===== src/rtl/fetch_queue_if.sv =====
// Fetch queue bus bundle: ROM read port plus the decode-side valid/ready port.
// master = fetch queue side, slave = ROM/decode side.
interface fetch_queue_if #(
    parameter int ADDR_W  = 32,
    parameter int INSTR_W = 32
);
    logic               rom_en;
    logic [ADDR_W-1:0]  rom_addr;
    logic [INSTR_W-1:0] rom_data;
    logic               out_valid;
    logic               out_ready;
    logic [ADDR_W-1:0]  out_pc;
    logic [INSTR_W-1:0] out_instr;

    modport master (
        output rom_en,
        output rom_addr,
        input  rom_data,
        output out_valid,
        input  out_ready,
        output out_pc,
        output out_instr
    );

    modport slave (
        input  rom_en,
        input  rom_addr,
        output rom_data,
        input  out_valid,
        output out_ready,
        input  out_pc,
        input  out_instr
    );
endinterface


===== src/rtl/fetch_queue.sv =====
// Prefetching fetch stage: issues sequential PCs to a pipelined ROM and buffers
// {pc, instr} in a DEPTH-entry FIFO for decode; redirect flushes and restarts.
// Ports: clk, rstn (sync, active low), redirect/redirect_pc, fq (master bus).
module fetch_queue #(
    parameter int ADDR_W      = 32,
    parameter int INSTR_W     = 32,
    parameter int ROM_LATENCY = 1,
    parameter int DEPTH       = 4,
    parameter int PC_STEP     = 4
) (
    input  logic              clk,
    input  logic              rstn,
    input  logic              redirect,
    input  logic [ADDR_W-1:0] redirect_pc,
    fetch_queue_if.master     fq
);
    localparam int AW = $clog2(DEPTH);
    localparam int PW = AW + 1;
    localparam int CW = $clog2(DEPTH + ROM_LATENCY + 1) + 1;

    logic [ADDR_W-1:0]      fetch_pc;
    logic [ROM_LATENCY-1:0] pipe_vld;
    logic [ADDR_W-1:0]      pipe_pc [ROM_LATENCY];

    logic [PW-1:0]          rd_ptr;
    logic [PW-1:0]          wr_ptr;
    logic [PW-1:0]          count;
    logic [ADDR_W-1:0]      mem_pc    [DEPTH];
    logic [INSTR_W-1:0]     mem_instr [DEPTH];

    logic [CW-1:0]          inflight_cnt;
    logic                   issue;
    logic                   push;
    logic                   pop;

    always_comb begin
        inflight_cnt = '0;
        for (int i = 0; i < ROM_LATENCY; i++) begin
            inflight_cnt = inflight_cnt + CW'(pipe_vld[i]);
        end
    end

    assign count = wr_ptr - rd_ptr;

    // Credit: every slot is reserved at issue time, so returns never overflow.
    assign issue = rstn && !redirect &&
                   ((CW'(count) + inflight_cnt) < CW'(DEPTH));

    assign push = pipe_vld[ROM_LATENCY-1];
    assign pop  = fq.out_valid && fq.out_ready;

    assign fq.rom_en    = issue;
    assign fq.rom_addr  = fetch_pc;
    assign fq.out_valid = (count != '0);
    assign fq.out_pc    = fq.out_valid ? mem_pc[rd_ptr[AW-1:0]] : '0;
    assign fq.out_instr = fq.out_valid ? mem_instr[rd_ptr[AW-1:0]] : '0;

    always_ff @(posedge clk) begin
        if (!rstn) begin
            fetch_pc <= '0;
        end else if (redirect) begin
            fetch_pc <= redirect_pc;
        end else if (issue) begin
            fetch_pc <= fetch_pc + ADDR_W'(PC_STEP);
        end
    end

    always_ff @(posedge clk) begin
        if (!rstn || redirect) begin
            pipe_vld <= '0;
        end else begin
            pipe_vld[0] <= issue;
            for (int i = 1; i < ROM_LATENCY; i++) begin
                pipe_vld[i] <= pipe_vld[i-1];
            end
        end
    end

    always_ff @(posedge clk) begin
        pipe_pc[0] <= fetch_pc;
        for (int i = 1; i < ROM_LATENCY; i++) begin
            pipe_pc[i] <= pipe_pc[i-1];
        end
    end

    // Redirect drops everything younger than a head popped in the same cycle.
    always_ff @(posedge clk) begin
        if (!rstn) begin
            rd_ptr <= '0;
            wr_ptr <= '0;
        end else if (redirect) begin
            rd_ptr <= wr_ptr;
        end else begin
            if (push) begin
                wr_ptr <= wr_ptr + 1'b1;
            end
            if (pop) begin
                rd_ptr <= rd_ptr + 1'b1;
            end
        end
    end

    always_ff @(posedge clk) begin
        if (rstn && !redirect && push) begin
            mem_pc[wr_ptr[AW-1:0]]    <= pipe_pc[ROM_LATENCY-1];
            mem_instr[wr_ptr[AW-1:0]] <= fq.rom_data;
        end
    end

    always_ff @(posedge clk) begin
        if (rstn && !redirect) begin
            assert (!(push && count == PW'(DEPTH)));
        end
    end
endmodule

===== src/flat_wrapper.sv =====
// flat-port wrapper written by rule: the top's interface ports become plain ports
module fetch_queue_flat 
#(
    parameter int ADDR_W      = 32,
    parameter int INSTR_W     = 32,
    parameter int ROM_LATENCY = 1,
    parameter int DEPTH       = 4,
    parameter int PC_STEP     = 4
)
  (clk, rstn, redirect, redirect_pc, fq_rom_en, fq_rom_addr, fq_rom_data, fq_out_valid, fq_out_ready, fq_out_pc, fq_out_instr);
  fetch_queue_if #(.ADDR_W(ADDR_W), .INSTR_W(INSTR_W)) fq_i ();
  input  logic clk;
  input  logic rstn;
  input  logic redirect;
  input  logic [ADDR_W-1:0] redirect_pc;
  output wire logic [$bits(fq_i.rom_en)-1:0] fq_rom_en;
  output wire logic [$bits(fq_i.rom_addr)-1:0] fq_rom_addr;
  input wire logic [$bits(fq_i.rom_data)-1:0] fq_rom_data;
  output wire logic [$bits(fq_i.out_valid)-1:0] fq_out_valid;
  input wire logic [$bits(fq_i.out_ready)-1:0] fq_out_ready;
  output wire logic [$bits(fq_i.out_pc)-1:0] fq_out_pc;
  output wire logic [$bits(fq_i.out_instr)-1:0] fq_out_instr;
  assign fq_rom_en = fq_i.rom_en;
  assign fq_rom_addr = fq_i.rom_addr;
  assign fq_i.rom_data = fq_rom_data;
  assign fq_out_valid = fq_i.out_valid;
  assign fq_i.out_ready = fq_out_ready;
  assign fq_out_pc = fq_i.out_pc;
  assign fq_out_instr = fq_i.out_instr;
  fetch_queue #(.ADDR_W(ADDR_W), .INSTR_W(INSTR_W), .ROM_LATENCY(ROM_LATENCY), .DEPTH(DEPTH), .PC_STEP(PC_STEP)) u_core (.clk(clk), .rstn(rstn), .redirect(redirect), .redirect_pc(redirect_pc), .fq(fq_i));
endmodule

===== config.mk =====
export PLATFORM = ihp-sg13g2
export DESIGN_NAME = fetch_queue_flat
export DESIGN_NICKNAME = d
export VERILOG_FILES = /design/src/rtl/fetch_queue_if.sv /design/src/rtl/fetch_queue.sv /design/src/flat_wrapper.sv
export SDC_FILE = /design/constraint.sdc
export NUM_CORES = 1
export LEC_CHECK = 0
export BUFFER_PORTS_ARGS = -buffer_cell sg13g2_buf_2
export CAP_MARGIN = 25
export CELL_PAD_IN_SITES_DETAIL_PLACEMENT = 0
export CELL_PAD_IN_SITES_GLOBAL_PLACEMENT = 1
export CORE_ASPECT_RATIO = 0.75
export CORE_UTILIZATION = 46
export DETAILED_ROUTE_END_ITERATION = 12
export GPL_ROUTABILITY_DRIVEN = 0
export PLACE_DENSITY = 0.75
export SLEW_MARGIN = 10
export SYNTH_ARGS = -nofsm -noshare
export SYNTH_HDL_FRONTEND = slang
export SYNTH_SLANG_ARGS = --single-unit

===== constraint.sdc =====
create_clock -name clk -period 2 [get_ports clk]
set_input_delay 0.3 -clock clk [delete_from_list [all_inputs] [get_ports clk]]
set_output_delay 0.3 -clock clk [all_outputs]
set_load 0.01 [all_outputs]

==> results.yml, run 1 <==
status:
  status: "completed"
logic_synthesis:
  synth.distinct_cells: 34
  syn_inst: 1051
  ys_seq_elements: 329
  syn_avg_cell_area_um2: 25.63
  synthesis.area_mm2: 0.02693
  yosysWarnings: 1
  yosysSeqAreaShare_pct: 59.84
clocking:
  cts_buffers: 51
  clockRootBuffer: "buf_16"
  clk_pin_slew_ns: 0.03
  cts_tree: "built"
  worstSkewPairLatency_ns: 0.27
  hold_buffers: 0
  cts_max_path_buffers: 3
  cts.htree.levels: 3
  cts_resized: 0
  post_cts.repair.setup_buffers: 0
  cts.sinks: 329
hold_path:
  hold_class: "input port to register"
  hold_depth: 3
  min_from: "redirect_pc[0]"
  hold_end: "u_core.fq.rom_addr[0]"
floorplan:
  fp.dieW_um: 314.4
  core-area_mm2: 0.05798
  tap_cells: 0
  die-area_mm2: 0.07689
  chipHeight_um: 244.6
  start_util_pct: 46.45
  ios: 166
  num_rows: 55
global_routing:
  grt.overflow.total: 0
  antenna_found_initial: 0
  track_usage_pct: 8.577
  grt_pass1_vias: 10430
  grt_max_degree: 9
  grt_pass1_wl_um: 76470
worst_setup_path:
  cp.arrival_ns: 1.53
  start_kind: "register"
  required_ns: 1.70
  path_class: "register to output pin"
  timing.rr.end: "u_core.fq.rom_addr[20]"
  rrSetupSlack_ns: 0.22
  crit_path_max_fanout: 8
  setup.worst_path.end_class: "output pin"
  rr_worst_depth: 7
  rr_startpoint: "u_core.fq.rom_addr[3]"
run:
  cap_violations: 0
final_layout:
  multi_input_area_mm2: 0.01011
  fin_nets: 1707
  fillCellCount: 2857
  fin_util_pct: 58.52
  area_growth_pct: 25.98
  drive_gt1_share_pct: 16.41
  layout.area.seq_mm2: 0.01612
  fin_area_mm2: 0.03393
  n_antenna_cell: 0
power_and_ir_drop:
  p_leak_nw: 1738
  vdd_ir_drop_max_v: 0.007410
  pwr_density_cell_mw_per_mm2: 514.2
placement:
  portBuffers: 165
  dp_hpwl_um: 38880
  place_area_mm2: 0.03126
routing:
  wire_per_inst_um: 30.66
  ant_nets: 0
  drtIter0Drc: 320
  drc: 0
  vias_per_cell: 5.641
  firstDrtPassIters: 4
  via_count: 9279
  postRouteWirelength_um: 50430
sta:
  tightest_slew_ns: 0.4193
  maxSlewViolCount: 0
  drv_fanout: 0
  setup_violations: 0
  fin_skew_ns: 0.007796
  fmax_mhz: 546.4
  finalHoldViolations: 0
  period_minus_slack_ns: 1.830
  period_share_pct: 91.51
  relSlewSlack_pct: 83.28
  setup_tns_ns: 0
==> flip-flops by register name (all words and copies together), names as in the netlist, named ones only <==
register / cells
u_core.fq.rom_addr: 32
u_core.mem_instr: 128
u_core.mem_pc: 128
u_core.pipe_pc: 32
u_core.pipe_vld: 1
u_core.rd_ptr: 3
u_core.wr_ptr: 3
==> kinds of logic (layout without fill, tap and decap cells) <==
kind of cell | Yosys count | after routing | synth area share [%]
flops | 329 | 329 | 59.84
mux | 327 | 327 | 26.79
simple gates | 217 | 217 | 7.417
buf+inv | 92 | 358 | 2.594
compound gates | 72 | 72 | 2.632
xor+xnor | 13 | 13 | 0.7006
other cells | 1 | 329 | 0.02695
==> layout by cell type, fill, tap and decap left out, drive strengths merged <==
| master | n |
|---|---|
| nor3 | 13 |
| inv | 13 |
| mux4 | 64 |
| dfrbpq | 329 |
| nand2b | 6 |
| nand4 | 12 |
| and2 | 74 |
| a22oi | 16 |
| nor2 | 26 |
| nor2b | 12 |
| o21ai | 17 |
| or3 | 1 |
| a21oi | 33 |
| buf | 345 |
| nand3 | 15 |
| and4 | 3 |
| nor4 | 9 |
| and3 | 7 |
| xor2 | 6 |
| tiehi | 329 |
| a21o | 3 |
| a221oi | 3 |
| xnor2 | 7 |
| or2 | 1 |
| nand2 | 34 |
| nand3b | 4 |
| mux2 | 263 |
==> cell usage after synthesis <==
library cell	instances	area [µm²]
a21o_1	3	38.10
a21oi_1	33	299.4
a221oi_1	3	43.55
a22oi_1	16	173.6
and2_1	74	671.3
and3_1	7	88.91
and4_1	3	43.55
buf_1	70	508.0
buf_2	7	63.50
buf_4	1	14.52
buf_8	2	47.17
dfrbpq_1	329	16120
inv_1	12	65.32
mux2_1	261	4736
mux2_2	2	39.92
mux4_1	64	2439
nand2_1	34	246.8
nand2b_1	6	54.43
nand3_1	15	136.1
nand3b_1	4	50.80
nand4_1	12	130.6
nor2_1	25	181.4
nor2_2	1	10.89
nor2b_1	12	108.9
nor3_1	11	99.79
nor3_2	2	32.66
nor4_1	7	76.20
nor4_2	2	43.55
o21ai_1	17	154.2
or2_1	1	9.072
or3_1	1	12.70
tiehi	1	7.258
xnor2_1	7	101.6
xor2_1	6	87.09
==> through the flow <==
step	cells	power, W	hold WS [ns]	setup slack [ns]
2_1_floorplan	1379	0.01076	0.2246	0.5069
3_3_place_gp	1582	0.01125	0.2261	0.2333
3_5_place_dp	1582	0.01127	0.2387	0.2534
4_1_cts	1641	0.01751	0.1782	0.002810
5_1_grt	1645	0.01792	0.1807	-0.007457
6_report	1645	0.01745	0.2075	0.1698
==> power by group <==
part | total [W] | switching, W | internal [W]
Clock | 0.00625 | 0.00204 | 0.00421
Sequential | 0.00983 | 0.000223 | 0.00961
Combinational | 0.00137 | 0.000563 | 0.000804
==> cell type report <==
class / instances / area share (%)
Clock buffer: 58 / 7.754
Multi-Input combinational cell: 629 / 29.80
Tie cell: 329 / 7.037
Sequential cell: 329 / 47.50
Timing Repair Buffer: 287 / 7.705
Inverter: 12 / 0.1925
Clock inverter: 1 / 0.01604
==> routing by layer <==
metal / GRT usage, % / wire (µm)
Metal2: 19.36 / 25530
Metal3: 15.28 / 24630
Metal4: 0 / 276
Metal5: 0 / 0
==> how the worst max path moves through the flow <==
stage	from	to	depth (start not counted)
after global routing	u_core.rd_ptr[1]	fq_out_instr[1]	7
after global placement	u_core.fq.rom_addr[3]	u_core.fq.rom_addr[23]	7
after CTS	u_core.rd_ptr[1]	fq_out_instr[1]	6
final	u_core.rd_ptr[1]	fq_out_instr[1]	7
after detailed placement	u_core.fq.rom_addr[3]	u_core.fq.rom_addr[30]	6
after floorplan	u_core.fq.rom_addr[3]	u_core.fq.rom_addr[30]	7
==> worst max-delay path, stage by stage, from the launching register on <==
cell	delay (ns)
dfrbpq_1	0.23
xnor2_1	0.19
nand4_1	0.16
buf_4	0.12
buf_1	0.20
buf_1	0.18
and2_1	0.10
buf_2	0.08
Power figures use the tool's default switching activity.
==> inputs of run 2 (changes only) <==
--- a/config.mk
+++ b/config.mk
@@ -9,7 +9,6 @@
 export CAP_MARGIN = 25
 export CELL_PAD_IN_SITES_DETAIL_PLACEMENT = 0
 export CELL_PAD_IN_SITES_GLOBAL_PLACEMENT = 1
-export CORE_ASPECT_RATIO = 0.75
 export CORE_UTILIZATION = 46
 export DETAILED_ROUTE_END_ITERATION = 12
 export GPL_ROUTABILITY_DRIVEN = 0
==> constraint.sdc (replaced) <==
create_clock -name clk -period 2 [get_ports clk]
set_input_delay 0.6 -clock clk [delete_from_list [all_inputs] [get_ports clk]]
set_output_delay 0.6 -clock clk [all_outputs]
set_load 0.01 [all_outputs]
==> results.yml, run 2 (synthesized netlist as in run 1, its figures left out) <==
status:
  status: "completed"
sta:
  fin_skew_ns: 0.01223
  tightest_slew_ns: 0.3525
  relSlewSlack_pct: 85.94
  setup_violations: 0
  period_share_pct: 96.63
  period_minus_slack_ns: 1.933
  finalHoldViolations: 0
  maxSlewViolCount: 0
  fin_hold_ws_ns: 0.2220
  drv_fanout: 0
  rsz0062_at_grt: "true"
  fmax_mhz: 517.4
routing:
  postRouteWirelength_um: 49210
  vias_per_cell: 5.520
  route.metal3.wl_um: 22430
  metal4_length_um: 256
  ant_nets: 0
  drc: 0
  metal2Wirelength_um: 26530
  drtIter0Drc: 264
  via_count: 9219
  wire_per_inst_um: 29.47
  firstDrtPassIters: 4
worst_setup_path:
  cp.arrival_ns: 1.33
  critPathTopFamily: "buffers and inverters"
  path_buf_inv: 3
  setup.worst_path.end_class: "output pin"
  slowest_delay_ns: 0.28
  required_ns: 1.40
  path_class: "register to output pin"
  crit_chain: "buf_8, buf_1, mux4_1, and2_1, buf_2"
  crit_path_max_fanout: 8
  rrSetupSlack_ns: 0.18
  start_kind: "register"
  critPathSlowestCell: "mux4_1"
floorplan:
  core-area_mm2: 0.05750
  start_util_pct: 46.84
  fp.dieW_um: 277.0
  num_rows: 63
  die-area_mm2: 0.07671
  ios: 166
  tap_cells: 0
  chipHeight_um: 277.0
final_layout:
  final_cell_mix: "tiehi (329), dfrbpq_1 (324), mux2_1 (261)"
  layout_commonest_cell: "tiehi"
  fin_area_mm2: 0.03409
  area_growth_pct: 26.57
  fillCellCount: 2819
  multi_input_area_mm2: 0.01012
  fin_nets: 1732
  layout.area.seq_mm2: 0.01613
  fin_util_pct: 59.29
  drive_gt1_share_pct: 17.96
  n_antenna_cell: 0
global_routing:
  grt_pass1_wl_um: 74190
  grt_max_degree: 9
  track_usage_pct: 8.324
  grt.overflow.total: 0
  antenna_found_initial: 0
  grt_pass1_vias: 10230
placement:
  portBuffers: 165
  place_area_mm2: 0.03135
  dp_hpwl_um: 37350
clocking:
  clk_pin_slew_ns: 0.03
  cts.sinks: 329
  cts_max_path_buffers: 3
  worstSkewPairLatency_ns: 0.32
  cts_buffers: 51
  cts_tree: "built"
  cts.htree.levels: 3
  clockRootBuffer: "buf_8"
power_and_ir_drop:
  pwr_density_cell_mw_per_mm2: 500.2
  vdd_ir_drop_max_v: 0.005514
  p_leak_nw: 1695
run:
  cap_violations: 0
hold_path:
  hold_class: "register to register"
-- run 2: cell count changes in the layout (fill, tap and decap cells not counted), moves of 2 or more --
cell      previous run  this run
buf_1               82        84
buf_16              58        49
buf_2              189       198
buf_4                8        18
buf_8                8        21
dfrbpq_1           329       324
dfrbpq_2             0         5
-- run 2: area by class of cell --
cell class                      instances  share of cell area [%]
Sequential cell                       329                   47.31
Tie cell                              329                   7.004
Clock buffer                           58                   7.143
Timing Repair Buffer                  312                   8.654
Clock inverter                          1                 0.01597
Inverter                               12                  0.1916
Multi-Input combinational cell        629                   29.68
-- run 2: worst reg2reg max path, stage by stage, from the launching register on --
cell and delay (ns):
dfrbpq_1 0.19, buf_4 0.12, nor2b_2 0.12, a21oi_2 0.06
xnor2_1 0.14, nor4_2 0.14, buf_2 0.12, buf_1 0.07
buf_1 0.06, buf_1 0.06, buf_1 0.06, buf_1 0.06
buf_1 0.06, buf_1 0.06, buf_1 0.12, mux2_1 0.19
a21oi_1 0.07
-- run 2: final timing paths --
path,start,to,depth (start not counted)
worst min-delay path,u_core.fq.rom_addr[0],u_core.pipe_pc[0][0],0
worst max-delay path,register,fq_out_instr[30],5
worst max register to register,u_core.wr_ptr[1],u_core.fq.rom_addr[2],16
worst min register to register,u_core.fq.rom_addr[0],u_core.pipe_pc[0][0],0
-- run 2: per-layer routing --
| metal | track usage, % | part of all wire [%] | vias up |
|---|---|---|---|
| Metal1 | - | - | 5040 |
| Metal4 | 0.05059 | 0.52 | 0 |
| Metal3 | 13.70 | 46 | 44 |
| Metal2 | 20.16 | 54 | 4135 |
| Metal5 | 0 | 0 | - |
-- run 2: metrics by stage --
| step | TNS, ns | total power (W) | setup WS [ns] | instances |
|---|---|---|---|---|
| 2_1_floorplan | 0 | 0.01076 | 0.2197 | 1379 |
| 3_3_place_gp | 0 | 0.01124 | 0.08183 | 1591 |
| 3_5_place_dp | 0 | 0.01125 | 0.05451 | 1591 |
| 4_1_cts | 0 | 0.01711 | 0.006881 | 1663 |
| 5_1_grt | -0.2335 | 0.01753 | -0.02681 | 1670 |
| 6_report | 0 | 0.01705 | 0.06736 | 1670 |
-- run 2: repair_timing --
item                       in CTS  in global routing
pin swaps                       3                  6
setup buffers                  13                  9
setup endpoints to repair      60                 62
hold buffers                    0                  0
resized for setup              11                 18
-- run 2: power breakdown --
group          switching (W)  internal (W)
combinational       0.000565      0.000844
clock                0.00196       0.00387
sequential          0.000205       0.00960
total                0.00273        0.0143
==> inputs of run 3 (changes only) <==
--- a/config.mk
+++ b/config.mk
@@ -12,7 +12,7 @@
 export CORE_UTILIZATION = 46
 export DETAILED_ROUTE_END_ITERATION = 12
 export GPL_ROUTABILITY_DRIVEN = 0
-export PLACE_DENSITY = 0.75
+export PLACE_DENSITY = 0.83
 export SLEW_MARGIN = 10
 export SYNTH_ARGS = -nofsm -noshare
 export SYNTH_HDL_FRONTEND = slang
==> results.yml, run 3 (synthesized netlist as in run 1, its figures left out) <==
status:
  status: "completed"
final_layout:
  layout.area.seq_mm2: 0.01613
  fin_cells: 1663
  fin_nets: 1725
  final_cell_mix: "tiehi (329), dfrbpq_1 (324), mux2_1 (261)"
  n_antenna_cell: 0
  multi_input_area_mm2: 0.01012
  drive_gt1_share_pct: 17.98
  fin_area_mm2: 0.03409
  layout_commonest_cell: "tiehi"
  area_growth_pct: 26.56
  fillCellCount: 2801
global_routing:
  grt.overflow.total: 0
  antenna_found_initial: 0
  track_usage_pct: 8.305
  grt_max_degree: 9
  grt_pass1_vias: 10270
  grt_pass1_wl_um: 74550
worst_setup_path:
  start_kind: "register"
  cp.arrival_ns: 1.36
  crit_path_max_fanout: 8
  setup.worst_path.end_class: "output pin"
  required_ns: 1.40
  path_class: "register to output pin"
clocking:
  cts.sinks: 329
  cts_buffers: 51
  cts_max_path_buffers: 3
  hold_buffers: 0
  cts.htree.levels: 3
  clockRootBuffer: "buf_8"
  cts_tree: "built"
  worstSkewPairLatency_ns: 0.32
  clk_pin_slew_ns: 0.03
routing:
  via_count: 9312
  wire_per_inst_um: 29.52
  drtIter0Drc: 388
  drc: 0
  ant_nets: 0
  vias_per_cell: 5.600
  firstDrtPassIters: 4
  postRouteWirelength_um: 49090
placement:
  place_inst: 1592
  dp_hpwl_um: 37020
  portBuffers: 165
  place_area_mm2: 0.03144
floorplan:
  start_util_pct: 46.84
  fp.dieW_um: 277.0
  ios: 166
  num_rows: 63
  core-area_mm2: 0.05750
  die-area_mm2: 0.07671
  tap_cells: 0
  chipHeight_um: 277.0
sta:
  maxSlewViolCount: 0
  drv_fanout: 0
  period_minus_slack_ns: 1.956
  finalHoldViolations: 0
  tightest_slew_ns: 0.2899
  fmax_mhz: 511.3
  relSlewSlack_pct: 88.44
  fin_skew_ns: 0.006646
  rsz0062_at_grt: "true"
  period_share_pct: 97.79
  setup_violations: 0
power_and_ir_drop:
  p_leak_nw: 1701
  pwr_density_cell_mw_per_mm2: 500.6
  p_total_w: 0.01706
  vdd_ir_drop_max_v: 0.005072
hold_path:
  hold_class: "register to register"
run:
  cap_violations: 0
[run 3: cell count changes in the layout (fill, tap and decap cells not counted)]
cell and change:
buf_8 +2, buf_2 -7, buf_1 -6, buf_4 +4
[run 3: per-layer routing]
| layer | GRT usage, % | wire length (µm) | vias to the layer above | share of wire, % |
|---|---|---|---|---|
| Metal1 | - | - | 5032 | - |
| Metal2 | 19.91 | 25920 | 4204 | 53 |
| Metal3 | 13.77 | 22710 | 76 | 46 |
| Metal4 | 0.1237 | 459 | 0 | 0.93 |
| Metal5 | 0 | 0 | - | 0 |
[run 3: worst max-delay path, stage by stage (launching register included)]
cell,delay (ns)
dfrbpq_2,0.20
xnor2_1,0.13
nand4_1,0.16
buf_2,0.13
buf_8,0.10
buf_2,0.12
and2_1,0.11
buf_2,0.10
[run 3: through the flow]
stage | setup TNS (ns) | setup WS, ns | utilization, % | hold WS [ns]
after detailed placement | 0 | 0.1048 | 54.68 | 0.2360
after global routing | -1.544 | -0.06856 | 59.29 | 0.2546
after floorplan | 0 | 0.2197 | - | 0.2246
final | 0 | 0.04414 | 59.29 | 0.2410
after global placement | 0 | 0.1635 | 54.68 | 0.2379
after CTS | 0 | 0.004836 | 59.07 | 0.2439
[run 3: timing repair]
| action | CTS | global route |
|---|---|---|
| hold endpoints to repair | 0 | 0 |
| resized for setup | 15 | 16 |
| setup endpoints to repair | 62 | 49 |
| setup buffers | 4 | 8 |
| pin swaps | 4 | 6 |
[run 3: power breakdown]
part           switching, W  internal, W  total (W)
Clock               0.00197      0.00387    0.00584
Sequential         0.000204      0.00960    0.00981
Combinational      0.000581     0.000832    0.00141
Total               0.00276       0.0143     0.0171
[run 3: cell type report]
class                           count  share of cell area (%)
Clock buffer                       58                   7.143
Clock inverter                      1                 0.01597
Inverter                           12                  0.1916
Multi-Input combinational cell    629                   29.69
Sequential cell                   329                   47.31
Tie cell                          329                   7.005
Timing Repair Buffer              305                   8.650
[run 3: path summary, 6_finish.rpt]
path / from / to / slack (ns) / cells after the start
worst min register to register: u_core.fq.rom_addr[23] / u_core.pipe_pc[0][23] / 0.24 / 0
worst max register to register: u_core.fq.rom_addr[5] / u_core.fq.rom_addr[30] / 0.26 / 6
worst min-delay path: u_core.fq.rom_addr[23] / u_core.pipe_pc[0][23] / 0.24 / 0
worst max-delay path: u_core.wr_ptr[2] / fq_out_pc[2] / 0.04 / 7
